$ cat src/rtl/iter_muldiv_pkg.sv
// Shared types and operation-decode helpers for the iterative RV32M multiply/divide unit.
package iter_muldiv_pkg;

    typedef enum logic [2:0] {
        MUL    = 3'd0,
        MULH   = 3'd1,
        MULHSU = 3'd2,
        MULHU  = 3'd3,
        DIV    = 3'd4,
        DIVU   = 3'd5,
        REM    = 3'd6,
        REMU   = 3'd7
    } muldiv_func_t;

    typedef enum logic [1:0] {
        IDLE = 2'd0,
        CALC = 2'd1,
        FIN  = 2'd2
    } muldiv_state_t;

    function automatic logic is_div(input muldiv_func_t f);
        return f inside {DIV, DIVU, REM, REMU};
    endfunction

    function automatic logic a_signed(input muldiv_func_t f);
        return f inside {MUL, MULH, MULHSU, DIV, REM};
    endfunction

    function automatic logic b_signed(input muldiv_func_t f);
        return f inside {MUL, MULH, DIV, REM};
    endfunction

endpackage

$ cat src/rtl/muldiv_iter_core.sv
// Shared hi/lo shift datapath: one shift-add (multiply) or restoring shift-subtract
// (divide) step per enabled cycle on unsigned magnitudes.
module muldiv_iter_core #(
    parameter int WIDTH = 32
) (
    input  logic             clk,
    input  logic             load,
    input  logic             step,
    input  logic             div_mode,
    input  logic [WIDTH-1:0] init_lo,
    input  logic [WIDTH-1:0] init_m,
    output logic [WIDTH-1:0] hi_next,
    output logic [WIDTH-1:0] lo_next
);

    logic [WIDTH-1:0] hi;
    logic [WIDTH-1:0] lo;
    logic [WIDTH-1:0] m;
    logic [WIDTH:0]   sum;
    logic [WIDTH:0]   rem_s;
    logic [WIDTH:0]   trial;

    // Multiply: {hi,lo} = {partial product, remaining multiplier bits}.
    // Divide:   {hi,lo} = {partial remainder, dividend bits / quotient bits}.
    always_comb begin
        sum     = {1'b0, hi} + {1'b0, m};
        rem_s   = {hi, lo[WIDTH-1]};
        trial   = rem_s - {1'b0, m};
        hi_next = hi;
        lo_next = lo;
        if (div_mode) begin
            if (!trial[WIDTH]) begin
                hi_next = trial[WIDTH-1:0];
                lo_next = {lo[WIDTH-2:0], 1'b1};
            end else begin
                hi_next = rem_s[WIDTH-1:0];
                lo_next = {lo[WIDTH-2:0], 1'b0};
            end
        end else if (lo[0]) begin
            {hi_next, lo_next} = {sum, lo[WIDTH-1:1]};
        end else begin
            {hi_next, lo_next} = {1'b0, hi, lo[WIDTH-1:1]};
        end
    end

    always_ff @(posedge clk) begin
        if (load) begin
            hi <= '0;
            lo <= init_lo;
            m  <= init_m;
        end else if (step) begin
            hi <= hi_next;
            lo <= lo_next;
        end
    end

endmodule

$ cat src/rtl/iter_muldiv_unit.sv
// Multi-cycle RV32M multiply/divide unit with START/BUSY/DONE handshake.
// Define ITER_MULDIV_FAST_PATH_EN to finish trivial operations in one CALC-free cycle.
module iter_muldiv_unit
    import iter_muldiv_pkg::*;
#(
    parameter int WIDTH = 32
) (
    input  logic             CLK,
    input  logic             RST,
    input  logic             START,
    input  logic [2:0]       FUNC,
    input  logic [WIDTH-1:0] SRC_A,
    input  logic [WIDTH-1:0] SRC_B,
    output logic             BUSY,
    output logic             DONE,
    output logic [WIDTH-1:0] RESULT
);

    localparam int CNT_W = $clog2(WIDTH);
    localparam logic [WIDTH-1:0] MIN_NEG = {1'b1, {(WIDTH-1){1'b0}}};

    function automatic logic [WIDTH-1:0] cond_neg(input logic [WIDTH-1:0] v, input logic neg);
        return neg ? -v : v;
    endfunction

    function automatic logic [2*WIDTH-1:0] cond_neg2(input logic [2*WIDTH-1:0] v, input logic neg);
        return neg ? -v : v;
    endfunction

    muldiv_state_t    state, state_next;
    logic [CNT_W-1:0] cnt;
    muldiv_func_t     func_in, func;
    logic             accept, a_neg, b_neg, div_zero, sgn_ovf, special_in, fast_in;
    logic [WIDTH-1:0] a_mag, b_mag, special_val, init_lo, init_m;
    logic             neg_res, neg_rem, special;
    logic [WIDTH-1:0] special_res;
    logic [WIDTH-1:0] hi_next, lo_next, calc_res;
    logic [2*WIDTH-1:0] prod;

    // Incoming operation decode, only meaningful in the accept cycle
    always_comb begin
        func_in     = muldiv_func_t'(FUNC);
        a_neg       = a_signed(func_in) && SRC_A[WIDTH-1];
        b_neg       = b_signed(func_in) && SRC_B[WIDTH-1];
        a_mag       = cond_neg(SRC_A, a_neg);
        b_mag       = cond_neg(SRC_B, b_neg);
        div_zero    = is_div(func_in) && (SRC_B == '0);
        sgn_ovf     = (func_in == DIV || func_in == REM) && (SRC_A == MIN_NEG) && (SRC_B == '1);
        special_in  = div_zero || sgn_ovf;
        special_val = '0;
        if (div_zero) begin
            special_val = (func_in inside {REM, REMU}) ? SRC_A : '1;
        end else if (sgn_ovf) begin
            special_val = (func_in == DIV) ? SRC_A : '0;
        end
`ifdef ITER_MULDIV_FAST_PATH_EN
        fast_in = special_in || (!is_div(func_in) && (SRC_A == '0 || SRC_B == '0));
`else
        fast_in = 1'b0;
`endif
        init_lo = is_div(func_in) ? a_mag : b_mag;
        init_m  = is_div(func_in) ? b_mag : a_mag;
    end

    assign accept = START && (state == IDLE || state == FIN);

    always_comb begin
        state_next = state;
        BUSY       = (state != IDLE);
        DONE       = (state == FIN);
        case (state)
            IDLE, FIN: begin
                if (START) state_next = fast_in ? FIN : CALC;
                else       state_next = IDLE;
            end
            CALC:    if (cnt == '0) state_next = FIN;
            default: state_next = IDLE;
        endcase
    end

    muldiv_iter_core #(.WIDTH(WIDTH)) u_core (
        .clk      (CLK),
        .load     (accept),
        .step     (state == CALC),
        .div_mode (is_div(func)),
        .init_lo  (init_lo),
        .init_m   (init_m),
        .hi_next  (hi_next),
        .lo_next  (lo_next)
    );

    // Result select works on the core's last-step values so RESULT lands on the FIN entry edge
    always_comb begin
        prod = cond_neg2({hi_next, lo_next}, neg_res);
        case (func)
            MUL:                 calc_res = prod[WIDTH-1:0];
            MULH, MULHSU, MULHU: calc_res = prod[2*WIDTH-1:WIDTH];
            DIV, DIVU:           calc_res = cond_neg(lo_next, neg_res);
            default:             calc_res = cond_neg(hi_next, neg_rem);
        endcase
    end

    always_ff @(posedge CLK) begin
        if (accept) begin
            func        <= func_in;
            neg_res     <= a_neg ^ b_neg;
            neg_rem     <= a_neg;
            special     <= special_in;
            special_res <= special_val;
        end
    end

    always_ff @(posedge CLK) begin
        if (RST) begin
            state  <= IDLE;
            cnt    <= '0;
            RESULT <= '0;
        end else begin
            state <= state_next;
            if (accept) begin
                cnt <= CNT_W'(WIDTH-1);
                if (fast_in) RESULT <= special_val;
            end else if (state == CALC) begin
                if (cnt != '0) cnt <= cnt - CNT_W'(1);
                else           RESULT <= special ? special_res : calc_res;
            end
        end
    end

endmodule

$ cat config.mk
export PLATFORM = ihp-sg13g2
export DESIGN_NAME = iter_muldiv_unit
export DESIGN_NICKNAME = d
export VERILOG_FILES = /design/src/rtl/iter_muldiv_pkg.sv /design/src/rtl/muldiv_iter_core.sv /design/src/rtl/iter_muldiv_unit.sv
export SDC_FILE = /design/constraint.sdc
export NUM_CORES = 1
export LEC_CHECK = 0
export BUFFER_PORTS_ARGS = -buffer_cell sg13g2_buf_2
export CAP_MARGIN = 20
export CORE_MARGIN = 18
export CORE_UTILIZATION = 45
export DETAILED_ROUTE_END_ITERATION = 7
export SKIP_LAST_GASP = 1
export SLEW_MARGIN = 15
export SYNTH_ARGS = -nofsm -noshare
export SYNTH_HDL_FRONTEND = slang
export SYNTH_SLANG_ARGS = --single-unit
$ cat constraint.sdc
create_clock -name CLK -period 6.53 [get_ports CLK]
set_input_delay 0.3265 -clock CLK [delete_from_list [all_inputs] [get_ports CLK]]
set_output_delay 0.3265 -clock CLK [all_outputs]
set_load 0.05 [all_outputs]
* Word level (Yosys, flattened, before mapping)
Cells that the tools add are included.
** Cells by class
- Add/sub/neg operators :: 8
- Eq/ne operators :: 18
- Muxes and demuxes :: 30
- Bitwise operators :: 3
- Reductions and logical operators :: 28
** Operators by type and width (number)
- 32-bit two-way mux :: 21
- 32-bit negation :: 4
- 32-bit case mux with 3 select lines :: 1
- 32-bit equality test, second input constant :: 2
- 64-bit two-way mux :: 1
- 64-bit negation :: 1
- 32-bit by 32-bit adder with 33-bit output :: 1
- 33-bit by 32-bit subtractor with 33-bit output :: 1
- 32-bit logical NOT :: 1
- 3-bit equality test, second input constant :: 8
- 5-bit two-way mux :: 3
- 4-bit nonzero test :: 3
- 5-bit nonzero test :: 2
- 3-bit by 2-bit equality test with 1-bit output, second input constant :: 3
- 2-bit nonzero test :: 4
- 3-bit by 1-bit equality test with 1-bit output, second input constant :: 2
- 1-bit logical AND :: 6
- 3-bit logical NOT :: 2
- 5-bit logical NOT :: 1
- 5-bit by 1-bit subtractor with 5-bit output, second input constant :: 1
- 2-bit case mux with 2 select lines :: 1
- 2-bit OR reduction :: 2
- 1-bit logical OR :: 3
- 3-bit AND reduction :: 1
- 10 further kinds :: 12
** Storage, ports and cells
- Bits in registers :: 173
- Output and inout port bits :: 34
- Logic and storage cells :: 98

* Logic depth before layout (Yosys ltp)
Gate-level depths: netlist (run 1).
- Depth after elaboration :: 10
- Depth in mapped cells :: 26
- Depth with buffers taken out :: 16

* Cells and area by module
From an unflattened synthesis (run 1), not the netlist that was laid out.
** Unflattened totals
- Cells, all modules :: 2404
- Area total of the unflattened synthesis :: 31534.8 µm²
** By module, submodules not included
- muldiv_iter_core :: instances 1, cells an instance 1200, area each 16191.0 µm², sequential area each 4702.9 µm²
- iter_muldiv_unit :: instances 1, cells an instance 1204, area each 15343.8 µm², sequential area each 3772.1 µm²

* Worst setup path after synthesis (run 1)
No wires, ideal clock.
- Path kind :: flip-flop to flip-flop
- Start :: reg u_core.m[8]
- End :: reg RESULT[30]
- Arrival :: 2.938 ns
- Path slack :: 3.454 ns
- Stages on the path, launching flop included :: 25
- Buffers on the path :: 8
- Period minus slack after synthesis :: 3.076 ns
- Path through :: dfrbpq_1 > buf_16 > nand2b_2 > nand4_1 > nor4_2 > a221oi_1 > buf_4 > o21ai_1 > buf_8 > nor2b_2 > buf_8 > o21ai_1 > buf_4 > a21oi_1 > nor4_2 > buf_4 > and4_1 > buf_2 > and4_1 > buf_8 > nand4_1 > o21ai_1 > xnor2_1 > a21oi_2 > a221oi_1
** On the way
- Longest elaborated chain between the ends :: 10
** Ends and longest elaborated chain
- start: declaration :: RTL line muldiv_iter_core.sv:18 : logic [WIDTH-1:0] m;
- start signal: assignment :: RTL line muldiv_iter_core.sv:50 : m <= init_m;
- 33-bit by 32-bit subtractor with 33-bit output / 32-bit by 32-bit adder with 33-bit output (equally long branches) :: RTL line muldiv_iter_core.sv:28, muldiv_iter_core.sv:26
- 1-bit two-way mux, or another cell as far along :: RTL line muldiv_iter_core.sv:32 : if (!trial[WIDTH]) begin
- 32-bit two-way mux :: RTL line muldiv_iter_core.sv:31 : if (div_mode) begin
- 64-bit negation / 32-bit negation (equally long branches) :: RTL line iter_muldiv_unit.sv:27, iter_muldiv_unit.sv:23
- 64-bit two-way mux / 32-bit two-way mux (equally long branches) :: RTL line iter_muldiv_unit.sv:27, iter_muldiv_unit.sv:23
- 32-bit case mux with 3 select lines (*) :: RTL line iter_muldiv_unit.sv:95 : case (func)
- 32-bit two-way mux (*) :: RTL line iter_muldiv_unit.sv:125 : else RESULT <= special ? special_res : calc_res;
- 32-bit two-way mux (*) :: RTL line iter_muldiv_unit.sv:124 : if (cnt != '0) cnt <= cnt - CNT_W'(1);
- 32-bit two-way mux (*) :: RTL line iter_muldiv_unit.sv:123 : end else if (state == CALC) begin
- 32-bit two-way mux (*) :: RTL line iter_muldiv_unit.sv:120 : if (accept) begin
- end signal: assignment :: RTL line iter_muldiv_unit.sv:122 : if (fast_in) RESULT <= special_val;
- end signal: assignment :: RTL line iter_muldiv_unit.sv:125
- end: declaration :: RTL line iter_muldiv_unit.sv:16 : output logic [WIDTH-1:0] RESULT
Every way passes the cells marked *; elsewhere a longest branch is shown, timed or not. The select of a mux whose other input is x is not followed.
A chain may end at the register's enable or synchronous reset.

* Final worst setup path (run 1)
- Start :: reg u_core.m[2]
- End :: reg RESULT[30]
Same word-level chain as after synthesis.

==> run metrics, run 1 <==
status=finished with violations; failing checks=fanout limit; Fill cells=roughly 4600; Ports=roughly 100; switching pwr=about 0.0026 W; FF-to-FF Start=u_core.m[2]; FP Rows=72; H-Tree Depth=5; die area=0.09784 mm²; die height=312.8 µm; Clock Skew=between 20 and 25 ps; Final min period=4435 ps; Crit path required time=6780 ps; Seq/Total Area, Yosys=approximately 25%; flops & latches, synth=173; Root Driver=buf_8; final wirelength=around 94000 µm; part of the power in registers=30.2%; Unique masters post-synth=39; detailed placer's ending HPWL=roughly 80000 µm; cell count after placement=2908; leak pwr=between 2000 and 3000 nW; average cell area after synthesis=about 12 µm²; Cells after Synth=2770; final period utilization=between 60 and 70%; Yosys warnings=1; total congestion overflow=0; Fin. Hold Viols=0; Nets=3030; internal cell power=0.003518 W; # port buffers=103; Max Fanout on Critical Path=8; clk sinks=173; maximum root-to-sink buffer count=3; Clk Latency, worst-skew pair=just under 400 ps; max_cap viols=0; Vias/cell=6.888; Via Count=20470; CTS tree=built; Metal2 wire length=approximately 43000 µm; area grow syn2layout=5.979%; core outline area=0.07525 mm²; final setup fails=0; crit path from=u_core.m[2]; largest net degree at the start of global routing=17; worst slew pin tran=approximately 670 ps; global-route wire length before repair=138800 µm; # Taps=0; Final Instance Count excl. Fillers=2971; Metal4 wire length=just over 7000 µm; Total GRT Usage=about an eighth; post-route DRC violation count=0; gp weighted congestion=slightly below 0.6; Metal3 WL post-DR=about 43000 µm; ANT cells=0; DR WL/cell=31.51 µm; HP Start=FUNC[0]; initial antenna violation count=0; clock buffer count from CTS=49; RSZ-0062 raised after global routing=false; initial drt markers=1765; mapped cell area=0.03448 mm²; starting density of the core=45.82%; Net Sw Frac=42.23%; TNS Setup=0 ps; combinational cell fraction of total power=51.4%; CTS clock-pin slew for the worst setup and hold paths=30 ps; die width=~310 µm; WP data arrival=4680 ps; CP Capture Type=flip-flop; clock power share=18.4%; max-fanout violation count=1; worst vdd ir=6.116 mV; drt first pass iters=5; Achievable Freq=225.5 MHz; vias in the first global route=19610; Setup Crit Path Kind=flip-flop to flip-flop; fin. max-slew vios=0; Pwr Density=166.8 mW/mm²; CP startpoint kind=flip-flop; Min-Delay Path Class=input port to flip-flop; Slew Limit Headroom=73.36%; share of layout cells above drive strength 1=6.261%; Antenna Nets Post-Route=0
## power groups by stage
stage | Clock, W | Combinational, W | Sequential (W)
after floorplan | 0 | 0.00256 | 0.00175
after global placement | 0 | 0.00299 | 0.00185
after detailed placement | 0 | 0.00304 | 0.00185
after CTS | 0.00113 | 0.00306 | 0.00184
after global routing | 0.00118 | 0.00340 | 0.00186
final | 0.00112 | 0.00313 | 0.00184
## per-stage QoR
stage	util, %	area, µm²	worst slack (ps)	hold slack [ps]	total power [W]
global route	48.56	36540	1833	148.7	0.006443
global placement	46.44	34950	2466	275.3	0.004833
finish	48.56	36540	2095	175.1	0.006093
detailed placement	46.44	34950	2245	277.4	0.004895
floorplan	-	35720	3454	260.3	0.004310
CTS	48.53	36520	2228	55.19	0.006030
## final cells by class
type                       count  area [µm²]  area share [%]
multi-input combinational   2112       21940           60.05
timing repair buffer         351        2743           7.509
clock buffer                  49        1504           4.117
inverter                     100       547.9           1.500
sequential                   173        8475           23.20
tie                          173        1256           3.436
clock inverter                13       70.76          0.1937
## path summary, 6_finish.rpt
path                         end  slack, ps  depth (start not counted)
setup / recovery      RESULT[30]       2090                         18
hold / removal           func[0]        180                          2
setup reg to reg      RESULT[30]       2090                         18
hold reg to reg   special_res[8]        280                          2
## state kept, by name, summed over array words and instances (netlist names)
name / flops
u_core.m: 32
neg_res: 1
neg_rem: 1
RESULT: 32
state: 2
func: 3
u_core.lo: 32
special: 1
u_core.hi: 32
special_res: 32
cnt: 5
## kinds of logic (layout without fill, tap and decap cells)
kind of cell | Yosys count | after routing | share of synthesized area (%)
buffers and inverters | 484 | 513 | 11.76
other | 1 | 173 | 0.02105
and+or+nand+nor | 1117 | 1117 | 29.45
muxes | 101 | 101 | 5.321
DFF | 173 | 173 | 24.58
AOI/OAI and AO/OA | 676 | 676 | 19.68
xor gates and xnor gates | 218 | 218 | 9.179
## placed cells by master, fill, tap and decap left out, types with 55 or more instances in the layout
cell type,Yosys,final
inv_1,98,111
tiehi,1,173
a22oi_1,55,55
xor2_1,78,78
xnor2_1,140,140
a221oi_1,75,75
nand2_1,314,314
o21ai_1,340,340
and2_1,56,56
nand2b_1,69,69
nand3_1,81,81
nor3_1,90,90
buf_1,258,247
nor2_1,181,181
dfrbpq_1,173,173
mux2_1,100,100
nand4_1,55,55
a21oi_1,168,168
buf_2,73,103
## Yosys cell counts, drive strengths merged
master  number  area share [%]
or3         26            0.96
tiehi        1           0.021
nor4        64             2.5
nand2      314             6.6
and4        17            0.72
and2        56             1.5
nor3        94             2.6
xor2        78             3.3
xnor2      140             5.9
or2         41             1.1
a221oi      75             3.2
nand2b      74             2.0
a22oi       55             1.7
nand3b      42             1.5
inv        100             1.6
and3        15            0.55
or4         17            0.72
a21o        33             1.2
nand3       81             2.1
buf        384              10
o21ai      340             8.9
dfrbpq     173              25
nor2b       38             1.0
mux2       101             5.3
nor2       183             3.9
nand4       55             1.7
a21oi      173             4.6
## repair_timing
action | CTS | global route
hold endpoints to repair | 0 | 1
hold buffers | 0 | 1
gates resized for setup | 0 | 0
setup buffers | 0 | 0
## critical path, stage by stage, from the launching register on
cell	delay (ps)
dfrbpq_1	260
inv_2	70
a221oi_1	220
a221oi_1	260
a221oi_1	610
o21ai_1	270
nor2b_2	110
buf_1	190
o21ai_1	280
a21o_1	200
a221oi_1	310
nand3_1	320
nor4_2	220
buf_1	200
nand3_1	230
nor3_1	190
nand3b_1	120
nand3_1	90
a221oi_1	160
## layer usage
metal,track usage (%),vias to the layer above,share of wire [%]
Metal5,0.01047,-,0.32
Metal4,1.098,38,7.7
Metal3,19.96,1028,46
Metal2,28.65,9552,46
Metal1,-,9847,-
Power figures use the tool's default switching activity.
==> run 2: changes to the inputs <==
clock period = 4.5 ns   (was 6.53 ns; I/O delays follow)
==> run metrics, run 2 (synthesis results as in run 1) <==
status=finished with violations (unchanged); failing checks=fanout limit (unchanged); share of layout cells above drive strength 1=6.313% (was 6.261%); max-fanout violation count=1 (unchanged); H-Tree Depth=5 (unchanged); Setup Crit Path Kind=flip-flop to flip-flop (unchanged); CTS clock-pin slew for the worst setup and hold paths=30 ps (about the same); CP Cell Sequence=buf_1 > nand2b_2 > nand4_1 > nor4_2 > a221oi_1 > o21ai_1 > nand2b_2 > buf_1 > nand3_1 > nand4_1 > a221oi_1 > nor4_2 > nand4_1 > o21ai_1 > xnor2_1 > a221oi_1 > a221oi_1 > nand2b_1 (was inv_2 > a221oi_1 > a221oi_1 > a221oi_1 > o21ai_1 > nor2b_2 > buf_1 > o21ai_1 > a21o_1 > a221oi_1 > nand3_1 > nor4_2 > buf_1 > nand3_1 > nor3_1 > nand3b_1 > nand3_1 > a221oi_1); clk sinks=173 (unchanged); leak pwr=2554 nW (was 2569 nW); Final min period=4150 ps (was 4435 ps); Pwr Density=241.8 mW/mm² (was 166.8 mW/mm²); CTS resizes=0 (unchanged); starting density of the core=45.82% (unchanged); Nets=3037 (was 3030); initial drt markers=1624 (was 1765); Achievable Freq=241.0 MHz (was 225.5 MHz); global-route wire length before repair=138500 µm (was 138800 µm); # port buffers=103 (unchanged); final period utilization=92.21% (was 67.92%); CP startpoint kind=flip-flop (unchanged); drt first pass iters=6 (was 5); core outline area=0.07525 mm² (unchanged); RSZ-0062 raised after global routing=false (unchanged); ANT cells=0 (unchanged); fin. max-slew vios=0 (unchanged); clock buffer count from CTS=49 (unchanged); Vias/cell=6.847 (was 6.888); crit path buf inv count=2 (was 3); Max Fanout on Critical Path=8 (unchanged); die width=312.8 µm (unchanged); Min-Delay Path Class=input port to flip-flop (unchanged); cts hold-fix bufs=1 (was 0); Antenna Nets Post-Route=0 (unchanged); Via Count=20390 (was 20470); TNS Setup=0 ps (unchanged); post-route DRC violation count=0 (unchanged); worst vdd ir=6.596 mV (was 6.116 mV); vias in the first global route=19680 (was 19610); FP Rows=72 (unchanged); commonest non-fill, non-tap cell in the layout=o21ai_1 (unchanged); Slowest Stage Delay on Critical Path=440 ps (was 610 ps); Clock Skew=11.21 ps (was 22.07 ps); Crit path required time=4770 ps (was 6780 ps); # Taps=0 (unchanged); Slew Limit Headroom=74.23% (was 73.36%); Clk Latency, worst-skew pair=390 ps (about the same); total congestion overflow=0 (unchanged); worst slew pin tran=646.0 ps (was 667.9 ps); hold slack=58.90 ps (was 175.1 ps); CP Capture Type=flip-flop (unchanged); Total GRT Usage=12.15% (was 12.19%); CP max stage cell=nand4_1 (was a221oi_1); Ports=104 (unchanged); final wirelength=92480 µm (was 93610 µm); maximum root-to-sink buffer count=3 (unchanged); Top Family by Delay on Critical Path=simple AND/OR/NAND/NOR gates (was compound AO/OA/AOI/OAI gates); WP data arrival=4420 ps (was 4680 ps); CTS tree=built (unchanged); largest net degree at the start of global routing=17 (unchanged); die height=312.8 µm (unchanged); cell repeated most along the worst path=a221oi_1 (unchanged); DR WL/cell=31.05 µm (was 31.51 µm); Root Driver=buf_8 (unchanged); gp weighted congestion=0.5907 (was 0.5815); Fin. Hold Viols=0 (unchanged); detailed placer's ending HPWL=77380 µm (was 77970 µm); max_cap viols=0 (unchanged); initial antenna violation count=0 (unchanged); final setup fails=0 (unchanged); most frequent cells in the layout=340 x o21ai_1, 314 x nand2_1, 252 x buf_1, 181 x nor2_1 (was 340 x o21ai_1, 314 x nand2_1, 247 x buf_1, 181 x nor2_1); Setup Fix Bufs, Post-CTS=0 (unchanged); area grow syn2layout=6.137% (was 5.979%); die area=0.09784 mm² (unchanged)
run 2: cell types whose count changed in the layout (fill, tap and decap cells not counted):
cell	change
buf_1	+5
buf_2	+2
run 2: through the flow:
stage	area (µm²)	cells	util, %	worst slack [ps]	total power, W
after global routing	36590	2978	48.63	51.89	0.009365
final	36590	2978	48.63	350.5	0.008846
after global placement	35000	2915	46.51	612.1	0.007040
after CTS	36590	2978	48.63	467.8	0.008754
after detailed placement	35000	2915	46.51	489.1	0.007109
after floorplan	35720	2942	-	1424	0.006254
run 2: layer usage:
| metal | GRT usage (%) | wire (µm) |
|---|---|---|
| Metal2 | 28.64 | 42270 |
| Metal3 | 19.92 | 42640 |
| Metal4 | 0.9763 | 7533 |
| Metal5 | 0 | 25 |
run 2: layout make-up:
class	instances	area (µm²)
Inverter	100	547.9
Clock buffer	49	1504
Sequential cell	173	8475
Fill cell	4657	38660
Timing Repair Buffer	358	2798
Tie cell	173	1256
Multi-Input combinational cell	2112	21940
Clock inverter	13	70.76
run 2: where the power goes:
group	switching (W)	internal, W
Clock	0.000553	0.00107
Combinational	0.00293	0.00161
Sequential	0.000242	0.00244
run 2: final timing paths:
check | cells past startpoint | from | end | slack [ps]
worst max-delay path | 18 | u_core.m[8] | RESULT[19] | 350
worst min register to register | 2 | special_res[26] | special_res[26] | 290
worst max register to register | 18 | u_core.m[8] | RESULT[19] | 350
worst min-delay path | 2 | FUNC[0] | func[0] | 60
==> run 3: changes to the inputs <==
SETUP_SLACK_MARGIN = 0.02   (was default)
clock period = 5.3 ns   (was 4.5 ns; I/O delays follow)
==> run metrics, run 3 (synthesis results as in run 1) <==
fin. max-slew vios=0 (unchanged); maximum root-to-sink buffer count=3 (unchanged); Slowest Stage Delay on Critical Path=440 ps (about the same); RSZ-0062 raised after global routing=false (unchanged); design area=0.03653 mm² (was 0.03659 mm²); Top Family by Delay on Critical Path=simple AND/OR/NAND/NOR gates (unchanged); final wirelength=93650 µm (was 92480 µm); failing checks=fanout limit (unchanged); area grow syn2layout=5.958% (was 6.137%); vias in the first global route=19340 (was 19680); H-Tree Depth=5 (unchanged); internal cell power=0.004336 W (was 0.005119 W); leak pwr=2563 nW (was 2554 nW); Pwr Density=205.8 mW/mm² (was 241.8 mW/mm²); largest net degree at the start of global routing=17 (unchanged); Root Driver=buf_8 (unchanged); initial antenna violation count=0 (unchanged); CTS clock-pin slew for the worst setup and hold paths=30 ps (about the same); switching pwr=0.003178 W (was 0.003725 W); Vias/cell=6.867 (was 6.847); Placed Area=0.03494 mm² (was 0.03500 mm²); die area=0.09784 mm² (unchanged); Total GRT Usage=12.24% (was 12.15%); clock buffer count from CTS=49 (unchanged); worst vdd ir=5.402 mV (was 6.596 mV); Multi-input gate area=0.02194 mm² (unchanged); CP Cell Sequence=buf_1 > nand2_1 > a221oi_1 > a221oi_1 > o21ai_1 > nand2b_2 > nand3_1 > a21o_1 > a221oi_1 > nand3_1 > nor4_2 > buf_1 > nand3_1 > nor4_2 > nand3b_1 > nand3_1 > a221oi_1 (was buf_1 > nand2b_2 > nand4_1 > nor4_2 > a221oi_1 > o21ai_1 > nand2b_2 > buf_1 > nand3_1 > nand4_1 > a221oi_1 > nor4_2 > nand4_1 > o21ai_1 > xnor2_1 > a221oi_1 > a221oi_1 > nand2b_1); Achievable Freq=227.0 MHz (was 241.0 MHz); Ports=104 (unchanged); TNS Setup=0 ps (unchanged); initial drt markers=1861 (was 1624); Clock Skew=10.00 ps (was 11.21 ps); Final Instance Count excl. Fillers=2970 (was 2978); CP max stage cell=a221oi_1 (was nand4_1); WP data arrival=4640 ps (was 4420 ps); global-route wire length before repair=139500 µm (was 138500 µm); gp weighted congestion=0.5842 (was 0.5907); Via Count=20390 (about the same); # Taps=0 (unchanged); post-route DRC violation count=0 (unchanged); PnR worst setup slack=894.8 ps (was 350.5 ps); Antenna Nets Post-Route=0 (unchanged); crit path buf inv count=2 (unchanged); final setup fails=0 (unchanged); Fin. Hold Viols=0 (unchanged); Fill cells=4631 (was 4657); Net Sw Frac=42.28% (was 42.10%); starting density of the core=45.82% (unchanged); detailed placer's ending HPWL=78130 µm (was 77380 µm); most frequent cells in the layout=340 x o21ai_1, 314 x nand2_1, 246 x buf_1, 181 x nor2_1 (was 340 x o21ai_1, 314 x nand2_1, 252 x buf_1, 181 x nor2_1); Slew Limit Headroom=71.59% (was 74.23%); ANT cells=0 (unchanged); Final min period=4405 ps (was 4150 ps); Clk Latency, worst-skew pair=390 ps (about the same); Setup Crit Path Kind=flip-flop to flip-flop (unchanged); total congestion overflow=0 (unchanged); clock power share=18.5% (was 18.3%); clk sinks=173 (unchanged); CP Capture Type=flip-flop (unchanged); DR WL/cell=31.53 µm (was 31.05 µm); final core utilization=48.55% (was 48.63%); pre-CTS WS=1065 ps (was 489.1 ps); die width=312.8 µm (unchanged); Setup Fix Bufs, Post-CTS=0 (unchanged); share of layout cells above drive strength 1=6.263% (was 6.313%); status=finished with violations (unchanged); drt first pass iters=5 (was 6); max-fanout violation count=1 (unchanged); final period utilization=83.12% (was 92.21%); Min-Delay Path Class=input port to flip-flop (unchanged); FP Rows=72 (unchanged); combinational cell fraction of total power=51.3% (was 51.4%); Nets=3029 (was 3037); FF+latch area=0.008475 mm² (unchanged); CP startpoint kind=flip-flop (unchanged); Max Fanout on Critical Path=8 (unchanged); commonest non-fill, non-tap cell in the layout=o21ai_1 (unchanged); Crit path required time=5540 ps (was 4770 ps); core outline area=0.07525 mm² (unchanged); worst slew pin tran=712.2 ps (was 646.0 ps); # port buffers=103 (unchanged); max_cap viols=0 (unchanged); part of the power in registers=30.2% (was 30.3%); die height=312.8 µm (unchanged); cell count after placement=2907 (was 2915); CTS tree=built (unchanged)
## run 3: final timing paths
kind,startpoint,endpoint,slack (ps),depth (start not counted)
min,FUNC[0],func[0],120,2
max,u_core.hi[2],RESULT[31],890,17
max reg2reg,u_core.hi[2],RESULT[31],890,17
min reg2reg,special_res[26],special_res[26],290,2
## run 3: power by group through the flow
stage	combinational [W]	clock [W]	sequential (W)
2_1_floorplan	0.00316	0	0.00215
3_3_place_gp	0.00369	0	0.00227
3_5_place_dp	0.00375	0	0.00228
4_1_cts	0.00377	0.00140	0.00226
5_1_grt	0.00418	0.00146	0.00229
6_report	0.00386	0.00139	0.00227
## run 3: layout make-up
| class | count | share of cell area [%] |
|---|---|---|
| Timing Repair Buffer | 350 | 7.490 |
| Inverter | 100 | 1.500 |
| Tie cell | 173 | 3.437 |
| Clock buffer | 49 | 4.118 |
| Clock inverter | 13 | 0.1937 |
| Sequential cell | 173 | 23.20 |
| Multi-Input combinational cell | 2112 | 60.06 |
## run 3: what timing repair did
| action | in CTS | in global routing |
|---|---|---|
| hold buffers | 1 | 0 |
| resized for setup | 0 | 0 |
| hold endpoints to repair | 2 | 0 |
## run 3: routing by layer
metal   wire, µm  GRT usage (%)
Metal5       132              0
Metal4      7145         0.8939
Metal3     43030          20.01
Metal2     43340          29.00
## run 3: per-stage QoR
step	hold slack, ps	power (W)
finish	115.4	0.007517
global route	78.06	0.007940
CTS	76.23	0.007434
detailed placement	277.8	0.006027
global placement	274.8	0.005957
floorplan	260.3	0.005310
